This design was run with a modified .lib file in place of the original IHP SG13G2 PDK's. Gate delays, capacitances and power were changed (see the excerpt below), so these are not the results of the original IHP SG13G2. The PDK's .lef, .gds and wire RC files are unchanged.

$ cat src/rtl/decoder_req_scheduler.sv
`default_nettype none
// ============================================================================
// Module      : decoder_req_scheduler
// Description : Round-robin scheduler sharing one 7-bit-code decoder among
//               NREQ requesters, returning tagged results on one channel.
// Revision    : 1.0 - initial release
// ============================================================================
module decoder_req_scheduler #(
    parameter int         NREQ      = 4,
    parameter int         OUT_W     = 16,
    parameter int         DEC_LAT   = 1,
    parameter logic [6:0] IDLE_CODE = 7'h00
) (
    input  logic                    clock,
    input  logic                    rst_n,
    input  logic [NREQ-1:0]         req_valid,
    input  logic [7*NREQ-1:0]       req_code,
    output logic [NREQ-1:0]         req_ready,
    output logic [6:0]              dec_in,
    input  logic [OUT_W-1:0]        dec_out,
    output logic                    rsp_valid,
    output logic [$clog2(NREQ)-1:0] rsp_id,
    output logic [OUT_W-1:0]        rsp_data,
    input  logic                    rsp_ready,
    output logic                    busy
);

    localparam int                  c_id_w     = $clog2(NREQ);
    localparam int                  c_cnt_w    = (DEC_LAT > 1) ? $clog2(DEC_LAT) : 1;
    localparam logic [c_id_w-1:0]   c_last_id  = c_id_w'(NREQ - 1);
    localparam logic [c_id_w:0]     c_nreq     = (c_id_w + 1)'(NREQ);
    localparam logic [c_cnt_w-1:0]  c_cnt_init = c_cnt_w'(DEC_LAT - 1);

    typedef enum logic [1:0] {
        S_IDLE  = 2'd0,
        S_DRIVE = 2'd1,
        S_RESP  = 2'd2
    } state_t;

    state_t              r_state;
    state_t              w_state_next;
    logic [c_id_w-1:0]   r_rr_ptr;
    logic [6:0]          r_dec_in;
    logic                r_rsp_valid;
    logic [c_id_w-1:0]   r_rsp_id;
    logic [OUT_W-1:0]    r_rsp_data;
    logic [c_cnt_w-1:0]  r_cnt;

    logic                w_grant_vld;
    logic [c_id_w-1:0]   w_grant_idx;
    logic [6:0]          w_grant_code;

    // Rotating search: candidate k is (rr_ptr + k) mod NREQ, first hit wins.
    always_comb begin : p_arb
        logic [c_id_w:0] w_cand;
        w_grant_vld = 1'b0;
        w_grant_idx = '0;
        w_cand      = '0;
        for (int k = 0; k < NREQ; k++) begin
            w_cand = {1'b0, r_rr_ptr} + (c_id_w + 1)'(k);
            if (w_cand >= c_nreq) begin
                w_cand = w_cand - c_nreq;
            end
            if ((r_state == S_IDLE) && !w_grant_vld && req_valid[w_cand[c_id_w-1:0]]) begin
                w_grant_vld = 1'b1;
                w_grant_idx = w_cand[c_id_w-1:0];
            end
        end
    end

    always_comb begin : p_code_mux
        w_grant_code = req_code[6:0];
        for (int i = 0; i < NREQ; i++) begin
            if (w_grant_idx == c_id_w'(i)) begin
                w_grant_code = req_code[7*i +: 7];
            end
        end
    end

    assign req_ready = w_grant_vld ? ({{(NREQ-1){1'b0}}, 1'b1} << w_grant_idx) : '0;

    always_ff @(posedge clock or negedge rst_n) begin : p_state_reg
        if (!rst_n) begin
            r_state <= S_IDLE;
        end else begin
            r_state <= w_state_next;
        end
    end

    always_comb begin : p_next_state
        w_state_next = r_state;
        case (r_state)
            S_IDLE:  if (w_grant_vld)    w_state_next = S_DRIVE;
            S_DRIVE: if (r_cnt == '0)    w_state_next = S_RESP;
            S_RESP:  if (rsp_ready)      w_state_next = S_IDLE;
            default:                     w_state_next = S_IDLE;
        endcase
    end

    always_ff @(posedge clock or negedge rst_n) begin : p_datapath
        if (!rst_n) begin
            r_rr_ptr    <= '0;
            r_dec_in    <= IDLE_CODE;
            r_rsp_valid <= 1'b0;
            r_rsp_id    <= '0;
            r_rsp_data  <= '0;
            r_cnt       <= '0;
        end else begin
            case (r_state)
                S_IDLE: begin
                    if (w_grant_vld) begin
                        r_dec_in <= w_grant_code;
                        r_rsp_id <= w_grant_idx;
                        r_rr_ptr <= (w_grant_idx == c_last_id) ? '0 : w_grant_idx + 1'b1;
                        r_cnt    <= c_cnt_init;
                    end
                end
                S_DRIVE: begin
                    // Decoder has seen a stable code for DEC_LAT cycles once cnt hits zero.
                    if (r_cnt == '0) begin
                        r_rsp_data  <= dec_out;
                        r_rsp_valid <= 1'b1;
                    end else begin
                        r_cnt <= r_cnt - 1'b1;
                    end
                end
                S_RESP: begin
                    if (rsp_ready) begin
                        r_rsp_valid <= 1'b0;
                        r_dec_in    <= IDLE_CODE;
                    end
                end
                default: begin
                    r_rsp_valid <= 1'b0;
                    r_dec_in    <= IDLE_CODE;
                end
            endcase
        end
    end

    assign dec_in    = r_dec_in;
    assign rsp_valid = r_rsp_valid;
    assign rsp_id    = r_rsp_id;
    assign rsp_data  = r_rsp_data;
    assign busy      = (r_state != S_IDLE);

endmodule
`default_nettype wire

$ cat config.mk
export PLATFORM = ihp-sg13g2
export DESIGN_NAME = decoder_req_scheduler
export DESIGN_NICKNAME = d
export VERILOG_FILES = /design/src/rtl/decoder_req_scheduler.sv
export SDC_FILE = /design/constraint.sdc
export NUM_CORES = 1
export LEC_CHECK = 0
export BUFFER_PORTS_ARGS = -buffer_cell sg13g2_buf_2
export CORE_MARGIN = 20
export CORE_UTILIZATION = 43
export CTS_CLUSTER_SIZE = 5
export DETAILED_ROUTE_END_ITERATION = 8
export GPL_ROUTABILITY_DRIVEN = 0
export LIB_FILES = /design/modified/sg13g2_stdcell_typ_1p20V_25C.lib
export PLACE_DENSITY = 0.89
export RECOVER_POWER = 100
export SLEW_MARGIN = 20
export SYNTH_ARGS = -nofsm -noshare
export SYNTH_HDL_FRONTEND = slang
export SYNTH_SLANG_ARGS = --single-unit
$ cat constraint.sdc
create_clock -name clock -period 1.6 [get_ports clock]
set_input_delay 0.24 -clock clock [delete_from_list [all_inputs] [get_ports clock]]
set_output_delay 0.24 -clock clock [all_outputs]
set_load 0.02 [all_outputs]
$ cat ihp-sg13g2_excerpts/config.mk
# Excerpt of ihp-sg13g2/config.mk
# A value set with ?= is a default, which the design's own settings replace.
export DONT_USE_CELLS += \
sg13g2_lgcp_1 \
sg13g2_sighold \
sg13g2_slgcp_1 \
sg13g2_dfrbp_2
export CORE_MARGIN ?= 17.5
export PLACE_DENSITY ?= 0.65
export MIN_ROUTING_LAYER    ?= Metal2
export MAX_ROUTING_LAYER    ?= Metal5
$ cat ihp-sg13g2_excerpts/tech.lef
# Excerpt of ihp-sg13g2/lef/sg13g2_tech.lef
LAYER Metal2
  TYPE ROUTING ;
  DIRECTION VERTICAL ;
  PITCH 0.48 ;
  WIDTH 0.20 ;
END Metal2
LAYER Metal3
  TYPE ROUTING ;
  DIRECTION HORIZONTAL ;
  PITCH 0.42 ;
  WIDTH 0.20 ;
END Metal3
LAYER Metal4
  TYPE ROUTING ;
  DIRECTION VERTICAL ;
  PITCH 0.48 ;
  WIDTH 0.20 ;
END Metal4
LAYER Metal5
  TYPE ROUTING ;
  DIRECTION HORIZONTAL ;
  PITCH 0.42 ;
  WIDTH 0.20 ;
END Metal5
# Excerpt of ihp-sg13g2/lef/sg13g2_stdcell.lef
SITE CoreSite
  CLASS CORE ;
  SIZE 0.48 BY 3.78 ;
END CoreSite
$ cat ihp-sg13g2_excerpts/setRC.tcl
# Excerpt of ihp-sg13g2/setRC.tcl
# Resistance in kohm and capacitance in pF, per um of wire. Final timing uses extracted values instead.
set_layer_rc -layer Metal2 -resistance 2.53519E-03 -capacitance 1.69121E-04
set_layer_rc -layer Metal3 -resistance 1.54329E-03 -capacitance 1.82832E-04
set_layer_rc -layer Metal4 -resistance 6.31424E-04 -capacitance 1.66454E-04
set_layer_rc -layer Metal5 -resistance 6.84051E-04 -capacitance 8.57431E-05
set_wire_rc -signal -resistance 2.07259E-03 -capacitance 1.73072E-04
set_wire_rc -clock -resistance 2.48603E-03 -capacitance 1.44812E-04
$ cat ihp-sg13g2_excerpts/modified/cells.lib
/* modified .lib: these are not the original PDK's values */
/* An excerpt, not the whole library; the values are the modified ones that the flow read. Cells:
   for some kinds of gate, the type with the most total area after synthesis of run 1. Some cells of
   the worst setup path after synthesis of run 1 are included. Some of that path's arcs have their
   delay table, with only the index points near the path's slews and loads. Where several tables fit
   an arc's edges, the slowest sets its delay; tables that set no delay on this path are left out.
   The other tables are samples, cut to their first index points. Other cells, attributes and tables
   are omitted. */
/* /design/modified/sg13g2_stdcell_typ_1p20V_25C.lib (modified) */
library (sg13g2_stdcell_typ_1p20V_25C) {
  delay_model : table_lookup;
  capacitive_load_unit (1,pf);
  leakage_power_unit : "1pW";
  time_unit : "1ns";
  voltage_unit : "1V";
  nom_voltage : 1.2;
  power_lut_template (POWER_7x7ds1) {
    variable_1 : input_transition_time;
    variable_2 : total_output_net_capacitance;
  }
  lu_table_template (TIMING_DELAY_7x7ds1) {
    variable_1 : input_net_transition;
    variable_2 : total_output_net_capacitance;
  }
  power_lut_template (passive_POWER_7x1ds1) {
    variable_1 : input_transition_time;
  }
  cell (sg13g2_a221oi_1) {
    area : 14.5152;
    cell_leakage_power : 61.5638;
    pin (Y) {
      direction : "output";
      function : "!((A1*A2)+(B1*B2)+C1)";
      max_capacitance : 0.3;
      timing () {
        related_pin : "C1";
        timing_sense : negative_unate;
        timing_type : combinational;
        when : "(!A1 * !A2 * B1 * !B2)";
        cell_rise (TIMING_DELAY_7x7ds1) {
          index_1 ("0.0966, 0.174");
          index_2 ("0.001, 0.0234");
          values ( \
            "0.109757, 0.320021", \
            "0.134429, 0.359464" \
          );
        }
      }
    }
    pin (A1) {
      direction : "input";
      capacitance : 0.00275889;
      rise_capacitance : 0.00273536;
      fall_capacitance : 0.00278242;
    }
    pin (A2) {
      direction : "input";
      capacitance : 0.0027923;
      rise_capacitance : 0.00283721;
      fall_capacitance : 0.0027474;
    }
    pin (B1) {
      direction : "input";
      capacitance : 0.00271981;
      rise_capacitance : 0.00271208;
      fall_capacitance : 0.00272755;
    }
    pin (B2) {
      direction : "input";
      capacitance : 0.00280915;
      rise_capacitance : 0.00286928;
      fall_capacitance : 0.00274902;
    }
    pin (C1) {
      direction : "input";
      capacitance : 0.00265599;
      rise_capacitance : 0.00272803;
      fall_capacitance : 0.00258394;
    }
  }
  cell (sg13g2_and3_1) {
    area : 12.7008;
    cell_leakage_power : 55.7316;
    pin (X) {
      direction : "output";
      function : "(A*B*C)";
      max_capacitance : 0.3;
      timing () {
        related_pin : "A";
        timing_sense : positive_unate;
        timing_type : combinational;
        cell_rise (TIMING_DELAY_7x7ds1) {
          index_1 ("0.0186, 0.0966, 0.174");
          index_2 ("0.001, 0.0234, 0.039");
          values ( \
            "0.103385, 0.190334, 0.240892", \
            "0.139955, 0.227491, 0.278379", \
            "0.166576, 0.255877, 0.306791" \
          );
        }
      }
    }
    pin (A) {
      direction : "input";
      capacitance : 0.00243429;
      rise_capacitance : 0.00242746;
      fall_capacitance : 0.00244112;
    }
    pin (B) {
      direction : "input";
      capacitance : 0.00241383;
      rise_capacitance : 0.00245427;
      fall_capacitance : 0.0023734;
    }
    pin (C) {
      direction : "input";
      capacitance : 0.00242158;
      rise_capacitance : 0.00247355;
      fall_capacitance : 0.00236962;
    }
  }
  cell (sg13g2_buf_1) {
    area : 7.2576;
    cell_leakage_power : 47.4363;
    pin (X) {
      direction : "output";
      function : "A";
      max_capacitance : 0.3;
    }
    pin (A) {
      direction : "input";
      capacitance : 0.00199178;
      rise_capacitance : 0.0020176;
      fall_capacitance : 0.00196596;
    }
  }
  cell (sg13g2_buf_2) {
    area : 9.072;
    pin (X) {
      direction : "output";
      function : "A";
      max_capacitance : 0.6;
      timing () {
        related_pin : "A";
        timing_sense : positive_unate;
        timing_type : combinational;
        cell_fall (TIMING_DELAY_7x7ds1) {
          index_1 ("0.0186, 0.0966, 0.174");
          index_2 ("0.001, 0.0468, 0.078");
          values ( \
            "0.0787515, 0.158113, 0.203441", \
            "0.125554, 0.206592, 0.25203", \
            "0.156325, 0.23982, 0.285455" \
          );
        }
      }
    }
    pin (A) {
      direction : "input";
      capacitance : 0.00230495;
      rise_capacitance : 0.00234344;
      fall_capacitance : 0.00226646;
    }
  }
  cell (sg13g2_dfrbpq_1) {
    area : 48.9888;
    cell_leakage_power : 290.994;
    pin (Q) {
      direction : "output";
      function : "IQ";
      max_capacitance : 0.3;
      timing () {
        related_pin : "CLK";
        timing_sense : non_unate;
        timing_type : rising_edge;
        cell_fall (TIMING_DELAY_7x7ds1) {
          index_1 ("0.0186, 0.0966");
          index_2 ("0.001, 0.0234");
          values ( \
            "0.177428, 0.240486", \
            "0.220678, 0.283881" \
          );
        }
      }
    }
    pin (CLK) {
      direction : "input";
      capacitance : 0.00362828;
      rise_capacitance : 0.00388985;
      fall_capacitance : 0.00332312;
      internal_power () {
        rise_power (passive_POWER_7x1ds1) {
          index_1 ("0.0186, 0.0966, 0.174");
          values ( \
            "0.00574434, 0.00554346, 0.00555719" \
          );
        }
      }
    }
    pin (D) {
      direction : "input";
      capacitance : 0.0018597;
      rise_capacitance : 0.00184648;
      fall_capacitance : 0.00187293;
    }
    pin (RESET_B) {
      direction : "input";
      capacitance : 0.00666352;
      rise_capacitance : 0.00667653;
      fall_capacitance : 0.00665268;
    }
    ff (IQ,IQN) {
      clear : "RESET_B'";
      clocked_on : "CLK";
      next_state : "D";
    }
  }
  cell (sg13g2_inv_1) {
    area : 5.4432;
    cell_leakage_power : 39.692;
    pin (Y) {
      direction : "output";
      function : "!(A)";
      max_capacitance : 0.3;
      timing () {
        related_pin : "A";
        timing_sense : negative_unate;
        timing_type : combinational;
        cell_rise (TIMING_DELAY_7x7ds1) {
          index_1 ("0.0186, 0.0966");
          index_2 ("0.001, 0.0234, 0.039");
          values ( \
            "0.0298188, 0.123101, 0.185799", \
            "0.0577584, 0.1847, 0.249896" \
          );
        }
      }
    }
    pin (A) {
      direction : "input";
      capacitance : 0.00301082;
      rise_capacitance : 0.00306516;
      fall_capacitance : 0.0029565;
    }
  }
  cell (sg13g2_mux2_1) {
    area : 18.144;
    cell_leakage_power : 93.6088;
    pin (X) {
      direction : "output";
      function : "(!S*A0)+(S*A1)";
      max_capacitance : 0.3;
      timing () {
        related_pin : "A0";
        timing_sense : positive_unate;
        timing_type : combinational;
        cell_rise (TIMING_DELAY_7x7ds1) {
          index_1 ("0.0186, 0.0966, 0.174");
          index_2 ("0.001, 0.0234");
          values ( \
            "0.080873, 0.153164", \
            "0.117227, 0.189858", \
            "0.141965, 0.215511" \
          );
        }
      }
      internal_power () {
        related_pin : "S";
        rise_power (POWER_7x7ds1) {
          index_1 ("0.0186, 0.0966");
          index_2 ("0.001, 0.0234");
          values ( \
            "0.00508299, 0.00529613", \
            "0.00503184, 0.00523417" \
          );
        }
      }
    }
    pin (A0) {
      direction : "input";
      capacitance : 0.00344788;
      rise_capacitance : 0.00350053;
      fall_capacitance : 0.00339522;
    }
    pin (A1) {
      direction : "input";
      capacitance : 0.00357692;
      rise_capacitance : 0.00362936;
      fall_capacitance : 0.00352448;
    }
    pin (S) {
      direction : "input";
      capacitance : 0.00626238;
      rise_capacitance : 0.00631977;
      fall_capacitance : 0.006205;
    }
  }
  cell (sg13g2_nand2b_1) {
    area : 9.072;
    pin (Y) {
      direction : "output";
      function : "!(!A_N*B)";
      max_capacitance : 0.3;
      timing () {
        related_pin : "B";
        timing_sense : negative_unate;
        timing_type : combinational;
        cell_fall (TIMING_DELAY_7x7ds1) {
          index_1 ("0.0186, 0.0966, 0.174");
          index_2 ("0.001, 0.0234");
          values ( \
            "0.0397482, 0.139131", \
            "0.0642276, 0.176364", \
            "0.0791972, 0.208773" \
          );
        }
      }
    }
    pin (A_N) {
      direction : "input";
      capacitance : 0.00251124;
      rise_capacitance : 0.00254475;
      fall_capacitance : 0.00247773;
    }
    pin (B) {
      direction : "input";
      capacitance : 0.00338841;
      rise_capacitance : 0.00352096;
      fall_capacitance : 0.00325588;
    }
  }
  cell (sg13g2_nand3b_1) {
    area : 12.7008;
    cell_leakage_power : 51.1191;
    pin (Y) {
      direction : "output";
      function : "!(!A_N*B*C)";
      max_capacitance : 0.3;
      internal_power () {
        related_pin : "C";
        rise_power (POWER_7x7ds1) {
          index_1 ("0.0186, 0.0966");
          index_2 ("0.001, 0.0234, 0.039");
          values ( \
            "0.00182773, 0.00184045, 0.00181381", \
            "0.00167494, 0.00176284, 0.00175006" \
          );
        }
      }
    }
    pin (A_N) {
      direction : "input";
      capacitance : 0.00248927;
      rise_capacitance : 0.00252282;
      fall_capacitance : 0.0024557;
    }
    pin (B) {
      direction : "input";
      capacitance : 0.00332986;
      rise_capacitance : 0.00344824;
      fall_capacitance : 0.00321147;
    }
    pin (C) {
      direction : "input";
      capacitance : 0.00334862;
      rise_capacitance : 0.00348449;
      fall_capacitance : 0.00321275;
    }
  }
  cell (sg13g2_nor2_1) {
    area : 7.2576;
    pin (Y) {
      direction : "output";
      function : "!(A+B)";
      max_capacitance : 0.3;
      timing () {
        related_pin : "A";
        timing_sense : negative_unate;
        timing_type : combinational;
        cell_rise (TIMING_DELAY_7x7ds1) {
          index_1 ("0.0186, 0.0966");
          index_2 ("0.001, 0.0234");
          values ( \
            "0.0662777, 0.273209", \
            "0.103665, 0.322383" \
          );
        }
      }
    }
    pin (A) {
      direction : "input";
      capacitance : 0.00398329;
      rise_capacitance : 0.00394596;
      fall_capacitance : 0.00402063;
    }
    pin (B) {
      direction : "input";
      capacitance : 0.00382397;
      rise_capacitance : 0.00392053;
      fall_capacitance : 0.0037274;
    }
  }
  cell (sg13g2_nor3_1) {
    area : 9.072;
    cell_leakage_power : 50.3946;
    pin (Y) {
      direction : "output";
      function : "!(A+B+C)";
      max_capacitance : 0.3;
    }
    pin (A) {
      direction : "input";
      capacitance : 0.00394438;
      rise_capacitance : 0.00389087;
      fall_capacitance : 0.00399788;
    }
    pin (B) {
      direction : "input";
      capacitance : 0.00395916;
      rise_capacitance : 0.00394657;
      fall_capacitance : 0.00397176;
    }
    pin (C) {
      direction : "input";
      capacitance : 0.00379738;
      rise_capacitance : 0.0038988;
      fall_capacitance : 0.00369596;
    }
  }
  cell (sg13g2_o21ai_1) {
    area : 9.072;
    cell_leakage_power : 53.1888;
    pin (Y) {
      direction : "output";
      function : "!((A1+A2)*B1)";
      max_capacitance : 0.3;
      timing () {
        related_pin : "A1";
        timing_sense : negative_unate;
        timing_type : combinational;
        cell_rise (TIMING_DELAY_7x7ds1) {
          index_1 ("0.0186, 0.0966, 0.174");
          index_2 ("0.001, 0.0234");
          values ( \
            "0.104941, 0.351094", \
            "0.149697, 0.40197", \
            "0.178798, 0.445511" \
          );
        }
      }
    }
    pin (A1) {
      direction : "input";
      capacitance : 0.00404586;
      rise_capacitance : 0.00415702;
      fall_capacitance : 0.0039347;
    }
    pin (A2) {
      direction : "input";
      capacitance : 0.00400872;
      rise_capacitance : 0.00423305;
      fall_capacitance : 0.00378439;
    }
    pin (B1) {
      direction : "input";
      capacitance : 0.00385156;
      rise_capacitance : 0.00395954;
      fall_capacitance : 0.00374357;
    }
  }
  cell (sg13g2_or2_1) {
    area : 9.072;
    pin (X) {
      direction : "output";
      function : "(A+B)";
      max_capacitance : 0.3;
      timing () {
        related_pin : "A";
        timing_sense : positive_unate;
        timing_type : combinational;
        cell_fall (TIMING_DELAY_7x7ds1) {
          index_1 ("0.0186, 0.0966");
          index_2 ("0.001, 0.0234");
          values ( \
            "0.120547, 0.204589", \
            "0.158714, 0.243825" \
          );
        }
      }
    }
    pin (A) {
      direction : "input";
      capacitance : 0.00316;
      rise_capacitance : 0.0031479;
      fall_capacitance : 0.00317208;
    }
    pin (B) {
      direction : "input";
      capacitance : 0.00294031;
      rise_capacitance : 0.00300667;
      fall_capacitance : 0.00287395;
    }
  }
  cell (sg13g2_or3_1) {
    area : 12.7008;
    cell_leakage_power : 92.6615;
    pin (X) {
      direction : "output";
      function : "(A+B+C)";
      max_capacitance : 0.3;
    }
    pin (A) {
      direction : "input";
      capacitance : 0.00332061;
      rise_capacitance : 0.00333416;
      fall_capacitance : 0.00330708;
    }
    pin (B) {
      direction : "input";
      capacitance : 0.00323537;
      rise_capacitance : 0.00328241;
      fall_capacitance : 0.00318833;
    }
    pin (C) {
      direction : "input";
      capacitance : 0.00307594;
      rise_capacitance : 0.00319922;
      fall_capacitance : 0.00295268;
    }
  }
}
The following results are with the modified .lib, not the original.
## Use of the excerpt's cells after synthesis of run 1

Cells by type:

| library cell | number | area (um^2) |
|---|---|---|
| dfrbpq_1 | 30 | 1469.7 |
| mux2_1 | 23 | 417.3 |
| nand3b_1 | 14 | 177.8 |
| inv_1 | 13 | 70.8 |
| nor3_1 | 7 | 63.5 |
| buf_1 | 7 | 50.8 |
| o21ai_1 | 5 | 45.4 |
| buf_2 | 4 | 36.3 |
| nor2_1 | 5 | 36.3 |
| a221oi_1 | 2 | 29.0 |
| or3_1 | 2 | 25.4 |
| nand2b_1 | 2 | 18.1 |
| and3_1 | 1 | 12.7 |
| or2_1 | 1 | 9.1 |
| types not in the excerpt (12) | 42 | 428.2 |
| all cells | 158 | 2890.3 |

## Slew, load and delay along the worst setup path after synthesis of run 1

Ideal clock, no wire load.

| launch | value |
|---|---|
| kind | flip-flop to output port |
| launch clock arrival | 0.0000 ns |

Arc by arc:

| library cell | timing arc | transitions | slew at the input (ns) | fanout | load capacitance (pF) | arc delay (ns) |
|---|---|---|---|---|---|---|
| dfrbpq_1 | CLK->Q | rise->fall | 0.0000 | 5 | 0.0180 | 0.2149 |
| or2_1 | A->X | fall->fall | 0.0727 | 2 | 0.0046 | 0.1608 |
| buf_2 | A->X | fall->fall | 0.0434 | 10 | 0.0580 | 0.1899 |
| a221oi_1 | C1->Y | fall->rise | 0.1273 | 1 | 0.0020 | 0.1294 |
| buf_1 | A->X | rise->rise | 0.1164 | 6 | 0.0195 | 0.1846 |
| nand2b_1 | B->Y | rise->fall | 0.1152 | 1 | 0.0023 | 0.0744 |
| buf_2 | A->X | fall->fall | 0.0407 | 10 | 0.0316 | 0.1453 |
| buf_2 | A->X | fall->fall | 0.0778 | 10 | 0.0330 | 0.1706 |
| nor2_1 | A->Y | fall->rise | 0.0812 | 1 | 0.0200 | 0.2798 |

| end of the path | value |
|---|---|
| arrival time | 1.5497 ns |
| required time | 1.3600 ns |
| slack | -0.1897 ns |

The following results are with the modified .lib, not the original.
==> out/qor.csv, run 1 <==
metric;value;unit
first-pass GRT wire length;10.6;mm
largest net degree at the start of global routing;9;
CTS max path bufs;2;
Yosys top cell by area;dfrbpq_1;
clk sinks;30;
HP Class;primary input to register;
critical path's largest stage delay;0.22;ns
Switching Share;0.441;
CP Max Fanout;3;
ANT cells;0;
CP required;1.36;ns
Period minus WS final;1.81;ns
Crit-path slowest cell;dfrbpq_1;
vias in the first global route;1659;
worst vdd ir;4.75;mV
Largest delay share family, worst path;simple AND/OR/NAND/NOR gates;
Worst Setup End Kind;primary output;
Mean Syn Cell Area;18.3;µm²
Core Footprint;6170;µm²
RSZ-0062 raised after global routing;yes;
total gr overflow;0;
CP most frequent cell;buf_8;
post-DR vias/cell;5.68;
# rows;20;
Fmax achieved;551;MHz
clk slew on worst S/H paths;0.06;ns
share of layout cells above drive strength 1;0.305;
Area after DPL;3770;µm²
CTS Hold Buffers Added;0;
Yosys warning count;1;
die area;14900;µm²
post-route ant nets;0;
Seq pwr share;0.325;
global-route usage over all layers;0.0675;
initial DRC count;75;
Setup Crit Path Kind;register to primary output;
fin nets;330;
Worst R2R Start;r_state[0]$_DFFE_PN0P_;
Final Hold Fails;0;
number of top-level pins;82;
total CTS buffers;9;
Int Pwr;1600;µW
CP arrival;1.57;ns
outcome;finished with violations;
Setup violations, final;9;
Post-Route Setup TNS;-0.911;ns
WL final;7.32;mm
die width;122;µm
Synthesized Nets;209;
chip height;122;µm
buffers plus inverters on the worst setup path;3;
crit path from;r_state[0]$_DFFE_PN0P_;
Tapcells;0;
Worst Tran Pin Value;0.347;ns
final worst slack;-0.214;ns
switching power;1260;µW
initial core utilization;0.469;
Hold Startpoint;dec_out[15];
Clock Power Share;0.134;
gr busiest metal;Metal2;
Startpoint Class;register;
Synth-to-Final Area Change;41.3;%
Combinational Power Share;0.541;
share of the synthesized area in the top cell type;0.508;
register area share after synthesis;0.508;
Lkg Pwr;0.0651;µW
Final period util;1.13;
Setup WS pre-CTS;-0.0383;ns
DR pass1 iterations;4;
Mapped Cells;158;
fill cell count;319;
Metal3 Resource Use GR;0.123;
CTS tree;done;
vias;1584;
Synth area leaders;dfrbpq_1 51%, mux2_1 14%, nand3b_1 6.2%, nand4_1 5.3%, inv_1 2.4%;
Yosys reg bits;30;
number of distinct library cells after synthesis;26;
Pwr Density;701;nW/µm²
Setup Skew;0.0111;ns
GR Util Metal2;0.149;
initial antenna violation count;0;
detailed placement HPWL;5.90;mm
DRC;0;
htree depth;3;
Final Cell Area;4080;µm²
CTS root buf;buf_4;
Tot Pwr;2860;µW
DR WL/cell;26.2;µm
failing checks;negative setup slack;
Post-Syn Area;2890;µm²
Metal4 global-route usage;0;
Slew Limit Headroom;0.862;
IO Port Bufs;81;
Worst-Skew Late Latency;0.29;ns
max-fanout violation count;0;
Final Max Tran Viols;0;
max_cap viols;0;
Critical Path, Cell by Cell;or2_1 > buf_2 > a221oi_1 > nand2b_1 > buf_8 > nor2_2 > buf_8;
## path summary, 6_finish.rpt
| kind | to | slack (ns) | cells past startpoint |
|---|---|---|---|
| max | req_ready[2] | -0.21 | 7 |
| min | rsp_data[15]$_DFFE_PN0P_ | 0.18 | 2 |
| max reg2reg | r_rr_ptr[1]$_DFFE_PN0P_ | -0.07 | 9 |
| min reg2reg | rsp_data[9]$_DFFE_PN0P_ | 0.36 | 1 |
| max in group asynchronous | dec_in[0]$_DFFE_PN0P_ | 0.78 | 2 |
| min in group asynchronous | r_state[1]$_DFFE_PN0P_ | 0.36 | 1 |
## sequential cells by signal (all words and copies together), names as in the netlist
register and count:
rsp_data 16, dec_in 7, rsp_valid 1, r_rr_ptr 2
rsp_id 2, r_state 2
## power by group through the flow
stage | sequential, µW | clock (µW) | combinational [µW]
after floorplan | 1110 | 0 | 723
after global placement | 925 | 0 | 1390
after detailed placement | 940 | 0 | 1430
after CTS | 937 | 392 | 1580
after global routing | 959 | 429 | 1690
final | 931 | 382 | 1550
## cells by family (layout without fill, tap and decap cells)
kind of cell,count (synthesis),count (layout),synth area share
and+or+nand+nor,69,69,0.247
muxes,23,23,0.144
DFF,30,30,0.508
AOI/OAI and AO/OA,11,11,0.0408
buffers and inverters,25,146,0.0596
## cells in the final DEF, fill, tap and decap left out, types with 2 or more instances in the layout
cell type  synthesis  final
buf_2              4     57
buf_1              7     56
dfrbpq_1          30     28
mux2_1            23     23
nand3b_1          14     14
nand4_1           14     14
inv_1             13     12
buf_4              1     12
nand2_1            9      9
buf_8              0      8
nand3_1            7      7
nor3_1             7      7
o21ai_1            5      5
nor2_1             5      4
nor2b_1            2      2
a221oi_1           2      2
nand2b_1           2      2
a21oi_1            2      2
a21o_1             2      2
nor2_2             1      2
or3_1              2      2
dfrbpq_2           0      2
## through the flow
| step | hold slack (ns) | instances | util |
|---|---|---|---|
| 2_1_floorplan | 0.352 | 158 | - |
| 3_3_place_gp | 0.349 | 255 | 0.611 |
| 3_5_place_dp | 0.351 | 255 | 0.611 |
| 4_1_cts | 0.172 | 280 | 0.667 |
| 5_1_grt | 0.146 | 279 | 0.662 |
| 6_report | 0.180 | 279 | 0.662 |
## cell type report
class / instances / area (µm²) / area share
inverters: 13 / 72.6 / 0.0178
flip-flops and latches: 30 / 1470 / 0.361
multi-input cells: 103 / 1250 / 0.307
clock buffers: 11 / 160 / 0.0391
repair buffers: 122 / 1130 / 0.276
## layer usage
layer   wire (µm)  up-vias
Metal1          -      831
Metal2       3460      725
Metal3       3750       28
Metal4        110        0
Metal5          0        -
## cells in the mapped netlist, drive strengths merged
| cell type | instances |
|---|---|
| and3 | 1 |
| nand3b | 14 |
| or2 | 1 |
| a21oi | 2 |
| dfrbpq | 30 |
| inv | 13 |
| a21o | 2 |
| a221oi | 2 |
| buf | 12 |
| nand2 | 9 |
| nor2 | 6 |
| nand3 | 7 |
| nor2b | 3 |
| nand2b | 2 |
| mux2 | 23 |
| nand4 | 14 |
| nor3 | 8 |
| and2 | 1 |
| or3 | 2 |
| o21ai | 5 |
| nor4 | 1 |
## repair_timing
item | 4_1_cts | 5_1_grt
pin swaps | 10 | 4
cloned | 0 | 0
gates resized for setup | 11 | 11
setup buffers | 17 | 3
setup endpoints to repair | 11 | 13
Power figures use the tool's default switching activity.
==> inputs of run 2 (changes only) <==
--- a/config.mk
+++ b/config.mk
@@ -5,15 +5,17 @@
 export SDC_FILE = /design/constraint.sdc
 export NUM_CORES = 1
 export LEC_CHECK = 0
+export ABC_AREA = 1
 export BUFFER_PORTS_ARGS = -buffer_cell sg13g2_buf_2
 export CORE_MARGIN = 20
-export CORE_UTILIZATION = 43
+export CORE_UTILIZATION = 45
 export CTS_CLUSTER_SIZE = 5
 export DETAILED_ROUTE_END_ITERATION = 8
 export GPL_ROUTABILITY_DRIVEN = 0
 export LIB_FILES = /design/modified/sg13g2_stdcell_typ_1p20V_25C.lib
-export PLACE_DENSITY = 0.89
+export PLACE_DENSITY = 0.9
 export RECOVER_POWER = 100
+export REMOVE_ABC_BUFFERS = 1
 export SLEW_MARGIN = 20
 export SYNTH_ARGS = -nofsm -noshare
 export SYNTH_HDL_FRONTEND = slang
The following results are with the modified .lib, not the original.
==> run 2 against run 1 <==
The flow still finishes with violations (negative setup slack). Core utilization grew 3.9 points. Sequential share of layout area shrank 4.3 points. Final area grew 14%. Count of clock-buffer cells in the layout is the same.
==> out/qor.csv, run 2 <==
metric;value;unit;change
outcome;finished with violations;;unchanged
failing checks;negative setup slack;;unchanged
register area share after synthesis;0.463;;was 0.508
vias;1868;;was 1,584
Setup Skew;0.00652;ns;was 0.0111 ns
Final period util;1.30;;was 1.13
Slew Limit Headroom;0.863;;was 0.862
Core Footprint;6630;µm²;was 6170 µm²
clk sinks;30;;unchanged
initial antenna violation count;0;;unchanged
Yosys reg bits;30;;unchanged
most instantiated library cell after synthesis;nand2_1;;was dfrbpq_1
fin nets;413;;was 330
number of distinct library cells after synthesis;20;;was 26
largest net degree at the start of global routing;9;;unchanged
Mapped Cells;217;;was 158
WL final;8.01;mm;was 7.32 mm
share of the synthesized area in the top cell type;0.463;;was 0.508
most frequent cells in the layout;64 x buf_2, 63 x buf_1, 60 x nand2_1, 28 x nand3_1, 27 x dfrbpq_1;;was 57 x buf_2, 56 x buf_1, 28 x dfrbpq_1, 23 x mux2_1
post-DR vias/cell;5.16;;was 5.68
DRC;0;;unchanged
number of top-level pins;82;;unchanged
max-fanout violation count;0;;unchanged
Post-Syn Area;3170;µm²;was 2890 µm²
Setup WS pre-CTS;-0.327;ns;was -0.0383 ns
HP Class;primary input to register;;unchanged
chip height;124;µm;was 122 µm
fin cells;362;;was 279
Critical Path, Cell by Cell;buf_8 > inv_8 > nand2_1 > nand2_2 > nand2_2 > nand2_2 > nand2_2 > nand3_1 > inv_1 > nand2_1 > nand3_1 > buf_8 > nand2_2 > buf_1 > buf_8 > buf_1 > nand2_1 > inv_1 > nand3_1 > nand2_1 > nand2_1;;was or2_1 > buf_2 > a221oi_1 > nand2b_1 > buf_8 > nor2_2 > buf_8
CTS max path bufs;2;;unchanged
Post-Route Setup TNS;-5.20;ns;was -0.911 ns
RSZ-0062 raised after global routing;yes;;unchanged
Setup violations, final;15;;was 9
top cells by count, synth;70 x nand2_1, 30 x dfrbpq_1, 28 x nand3_1;;was 30 x dfrbpq_1, 23 x mux2_1, 14 x nand3b_1, 14 x nand4_1, 13 x inv_1
Metal2 WL;4.01;mm;was 3.46 mm
detailed placement HPWL;6.22;mm;was 5.90 mm
clk slew on worst S/H paths;0.05;ns;was 0.06 ns
Worst Tran Pin Value;0.344;ns;was 0.347 ns
CTS tree;done;;unchanged
DR WL/cell;22.1;µm;was 26.2 µm
Yosys warning count;1;;unchanged
max_cap viols;0;;unchanged
total gr overflow;0;;unchanged
Final Max Tran Viols;0;;unchanged
global-route usage over all layers;0.0700;;was 0.0675
Final Hold Fails;0;;unchanged
post-route ant nets;0;;unchanged
CP Max Fanout;8;;was 3
CP arrival;2.23;ns;was 1.57 ns
Crit-path slowest cell;dfrbpq_2;;was dfrbpq_1
total CTS buffers;9;;unchanged
initial DRC count;110;;was 75
CTS Hold Buffers Added;0;;unchanged
commonest non-fill, non-tap cell in the layout;buf_2;;unchanged
Period minus WS final;2.08;ns;was 1.81 ns
Metal3 wire length;3.84;mm;was 3.75 mm
initial core utilization;0.478;;was 0.469
CP required;1.75;ns;was 1.36 ns
placed instance count;333;;was 255
wire length on Metal4;169;µm;was 110 µm
Mean Syn Cell Area;14.6;µm²;was 18.3 µm²
die area;15400;µm²;was 14,900 µm²
Post-synth top flop;dfrbpq_1;;unchanged
Fmax achieved;481;MHz;was 551 MHz
die width;124;µm;was 122 µm
critical path's largest stage delay;0.23;ns;was 0.22 ns
Setup Crit Path Kind;register to register;;was register to primary output
Worst Setup End Kind;register;;was primary output
Yosys top cell by area;dfrbpq_1;;unchanged
share of layout cells above drive strength 1;0.354;;was 0.305
htree depth;3;;unchanged
final worst slack;-0.479;ns;was -0.214 ns
CTS root buf;buf_4;;unchanged
Synth-to-Final Area Change;46.6;%;was 41.3%
fill cell count;302;;was 319
Worst-Skew Late Latency;0.28;ns;was 0.29 ns
# rows;21;;was 20
IO Port Bufs;81;;unchanged
first-pass GRT wire length;12.0;mm;was 10.6 mm
ANT cells;0;;unchanged
max reg flops;16;;unchanged
Tapcells;0;;unchanged
vias in the first global route;1945;;was 1,659
Synth area leaders;dfrbpq_1 46%, nand2_1 16%, mux2_1 9.2%, nand3_1 8.0%, inv_1 3.8%;;was dfrbpq_1 51%, mux2_1 14%, nand3b_1 6.2%, nand4_1 5.3%, inv_1 2.4%
DR pass1 iterations;4;;unchanged
Startpoint Class;register;;unchanged
run 2: path summary, 6_finish.rpt:
check	slack, ns	start	end	cells after the start
worst max-delay path	-0.48	r_rr_ptr[0]$_DFFE_PN0P_	dec_in[3]$_DFFE_PN0P_	21
worst min register to register	0.34	dec_in[5]$_DFFE_PN0P_	dec_in[5]$_DFFE_PN0P_	2
max in group asynchronous	0.80	rst_n	rsp_data[14]$_DFFE_PN0P_	2
min in group asynchronous	0.35	rst_n	r_rr_ptr[1]$_DFFE_PN0P_	1
worst max register to register	-0.48	r_rr_ptr[0]$_DFFE_PN0P_	dec_in[3]$_DFFE_PN0P_	21
worst min-delay path	0.18	dec_out[15]	rsp_data[15]$_DFFE_PN0P_	2
run 2: metal layers:
| metal | global-route usage | share of wire | vias up |
|---|---|---|---|
| Metal2 | 0.165 | 0.50 | 827 |
| Metal5 | 0 | 0 | - |
| Metal1 | - | - | 999 |
| Metal3 | 0.121 | 0.48 | 42 |
| Metal4 | 0 | 0.021 | 0 |
run 2: area by class of cell:
cell class / instances / area [µm²] / share of cell area
multi-input cells: 152 / 1480 / 0.319
flip-flops and latches: 30 / 1480 / 0.317
repair buffers: 139 / 1320 / 0.284
inverters: 30 / 212 / 0.0457
clock buffers: 11 / 160 / 0.0343
run 2: cell families after synthesis:
| kind of cell | after synthesis | synth area share |
|---|---|---|
| and+or+nand+nor | 125 | 0.324 |
| muxes | 16 | 0.0915 |
| buffers and inverters | 35 | 0.0852 |
| DFF | 30 | 0.463 |
| AOI/OAI and AO/OA | 11 | 0.0360 |
run 2: worst max-delay path: cells and delay by family (launching register included):
family	cells	cell delay (ns)
buf+inv	8	0.75
flops	1	0.23
simple gates	13	0.96
run 2: timing repair:
action	CTS	global route
resized for setup	19	36
endpoints found under the setup margin	13	16
setup buffers	10	12
pin swaps	7	9
run 2: metrics by stage:
stage	hold slack [ns]	area [µm²]	utilization
after floorplan	0.352	3090	-
after global placement	0.322	4150	0.627
after detailed placement	0.327	4150	0.627
after CTS	0.172	4460	0.672
after global routing	0.159	4650	0.701
final	0.182	4650	0.701
Power of run 2 is not shown: default switching activity piles up to over one toggle a cycle in this logic, so the estimate is an artifact.
==> inputs of run 3 (changes only) <==
--- a/config.mk
+++ b/config.mk
@@ -13,7 +13,7 @@
 export DETAILED_ROUTE_END_ITERATION = 8
 export GPL_ROUTABILITY_DRIVEN = 0
 export LIB_FILES = /design/modified/sg13g2_stdcell_typ_1p20V_25C.lib
-export PLACE_DENSITY = 0.9
+export PLACE_DENSITY = 0.85
 export RECOVER_POWER = 100
 export REMOVE_ABC_BUFFERS = 1
 export SLEW_MARGIN = 20
The following results are with the modified .lib, not the original.
==> run 3 against run 2 <==
Die area is the same. First-iteration DRC count increased by 20%. Count of clock-buffer cells in the layout did not move. Sequential share of layout area fell by 0.72 points. Via count increased by 4.5%. Flip-flop and latch count did not move. Worst setup slack lost 0.14 ns. Critical path type is now register to primary output. Register-to-register slack lost 0.12 ns. The run still ends with negative setup slack unresolved.
==> out/qor.csv, run 3 (synthesis results as in run 2) <==
metric;value;unit;change
outcome;finished with violations;;unchanged
failing checks;negative setup slack;;unchanged
Synth-to-Final Area Change;49.8;%;was 46.6%
buffers plus inverters on the worst setup path;6;;was 8
total CTS buffers;9;;unchanged
post-DR vias/cell;5.28;;was 5.16
WHS;0.183;ns;was 0.182 ns
chip height;124;µm;unchanged
CTS Hold Buffers Added;0;;unchanged
RSZ-0062 raised after global routing;yes;;unchanged
most frequent cells in the layout;68 x buf_2, 67 x buf_1, 55 x nand2_1, 28 x nand3_1, 28 x dfrbpq_1;;was 64 x buf_2, 63 x buf_1, 60 x nand2_1, 28 x nand3_1, 27 x dfrbpq_1
first-pass GRT wire length;13.1;mm;was 12.0 mm
ANT cells;0;;unchanged
Slew Limit Headroom;0.859;;was 0.863
Setup Crit Path Kind;register to primary output;;was register to register
initial antenna violation count;0;;unchanged
CP arrival;1.98;ns;was 2.23 ns
Setup Skew;0.00419;ns;was 0.00652 ns
initial core utilization;0.478;;unchanged
total gr overflow;0;;unchanged
Largest delay share family, worst path;buffers and inverters;;was simple AND/OR/NAND/NOR gates
Worst-Skew Late Latency;0.28;ns;about the same
CP most frequent cell;nand2_2;;
fin nets;421;;was 413
die width;124;µm;unchanged
WL final;8.66;mm;was 8.01 mm
DRC;0;;unchanged
Final Hold Fails;0;;unchanged
Crit-path slowest cell;dfrbpq_2;;unchanged
final core occ;0.716;;was 0.701
max_cap viols;0;;unchanged
Startpoint Class;register;;unchanged
clk slew on worst S/H paths;0.05;ns;about the same
Fmax achieved;450;MHz;was 481 MHz
initial DRC count;132;;was 110
number of top-level pins;82;;unchanged
largest net degree at the start of global routing;9;;unchanged
Worst Tran Pin Value;0.354;ns;was 0.344 ns
vias in the first global route;1939;;was 1,945
die area;15400;µm²;unchanged
global-route usage over all layers;0.0762;;was 0.0700
Period minus WS final;2.22;ns;was 2.08 ns
Tapcells;0;;unchanged
CTS max path bufs;2;;unchanged
Worst Setup End Kind;primary output;;was register
HP Class;primary input to register;;unchanged
final worst slack;-0.620;ns;was -0.479 ns
Setup violations, final;16;;was 15
# rows;21;;unchanged
CTS tree;done;;unchanged
DR pass1 iterations;4;;unchanged
vias;1952;;was 1,868
IO Port Bufs;81;;unchanged
max reg flops;16;;unchanged
CP required;1.36;ns;was 1.75 ns
Final period util;1.39;;was 1.30
commonest non-fill, non-tap cell in the layout;buf_2;;unchanged
CP Max Fanout;6;;was 8
share of layout cells above drive strength 1;0.368;;was 0.354
CTS root buf;buf_4;;unchanged
DR WL/cell;23.4;µm;was 22.1 µm
max-fanout violation count;0;;unchanged
clk sinks;30;;unchanged
htree depth;3;;unchanged
detailed placement HPWL;6.53;mm;was 6.22 mm
Final Max Tran Viols;0;;unchanged
Core Footprint;6630;µm²;unchanged
Critical Path, Cell by Cell;buf_8 > inv_8 > nand2_2 > nand2_2 > buf_1 > nand2_2 > a21oi_2 > nand4_1 > a21oi_2 > nand3_1 > buf_2 > inv_4 > buf_8;;was buf_8 > inv_8 > nand2_1 > nand2_2 > nand2_2 > nand2_2 > nand2_2 > nand3_1 > inv_1 > nand2_1 > nand3_1 > buf_8 > nand2_2 > buf_1 > buf_8 > buf_1 > nand2_1 > inv_1 > nand3_1 > nand2_1 > nand2_1
post-route ant nets;0;;unchanged
critical path's largest stage delay;0.25;ns;was 0.23 ns
run 3: final timing paths:
kind                                         startpoint  cells after the start                       end  slack [ns]
worst max register to register  r_rr_ptr[0]$_DFFE_PN0P_                     19     dec_in[2]$_DFFE_PN0P_       -0.60
max in group asynchronous                         rst_n                      2   rsp_data[1]$_DFFE_PN0P_        0.80
worst min-delay path                         dec_out[2]                      2   rsp_data[2]$_DFFE_PN0P_        0.18
min in group asynchronous                         rst_n                      1  rsp_data[13]$_DFFE_PN0P_        0.34
worst min register to register    dec_in[5]$_DFFE_PN0P_                      2     dec_in[5]$_DFFE_PN0P_        0.34
worst max-delay path            r_rr_ptr[0]$_DFFE_PN0P_                     13              req_ready[1]       -0.62
run 3: what timing repair did:
action | in CTS | in global routing
resized for setup | 28 | 35
setup buffers | 22 | 10
setup endpoints to repair | 16 | 16
pin swaps | 9 | 17
run 3: final cells by class:
class                      count  area [µm²]
inverter                      30         214
multi-input combinational    152        1500
fill                         314        1880
clock buffer                  11         160
timing repair buffer         147        1400
sequential                    30        1470
run 3: metrics by stage:
| stage | cells | worst slack [ns] | setup TNS, ns | area [µm²] |
|---|---|---|---|---|
| 4_1_cts | 368 | -0.615 | -6.76 | 4640 |
| 5_1_grt | 370 | -0.761 | -9.57 | 4750 |
| 3_3_place_gp | 340 | -0.321 | -3.57 | 4210 |
| 3_5_place_dp | 340 | -0.451 | -5.17 | 4210 |
| 6_report | 370 | -0.620 | -7.48 | 4750 |
| 2_1_floorplan | 212 | -0.462 | -4.86 | 3090 |
run 3: routing by layer:
metal   share of wire  routed length (µm)  global-route usage
Metal2           0.51                4440               0.188
Metal3           0.45                3870               0.122
Metal4          0.039                 339             0.00333
Metal5              0                   0                   0
run 3: worst register-to-register path: cells and delay by family, from the launching register on:
kind | cells | stage delay (ns)
AOI/OAI and AO/OA | 2 | 0.34
buffers and inverters | 8 | 0.79
DFF | 1 | 0.25
and+or+nand+nor | 9 | 0.67
Power of run 3 is left out for the same reason.
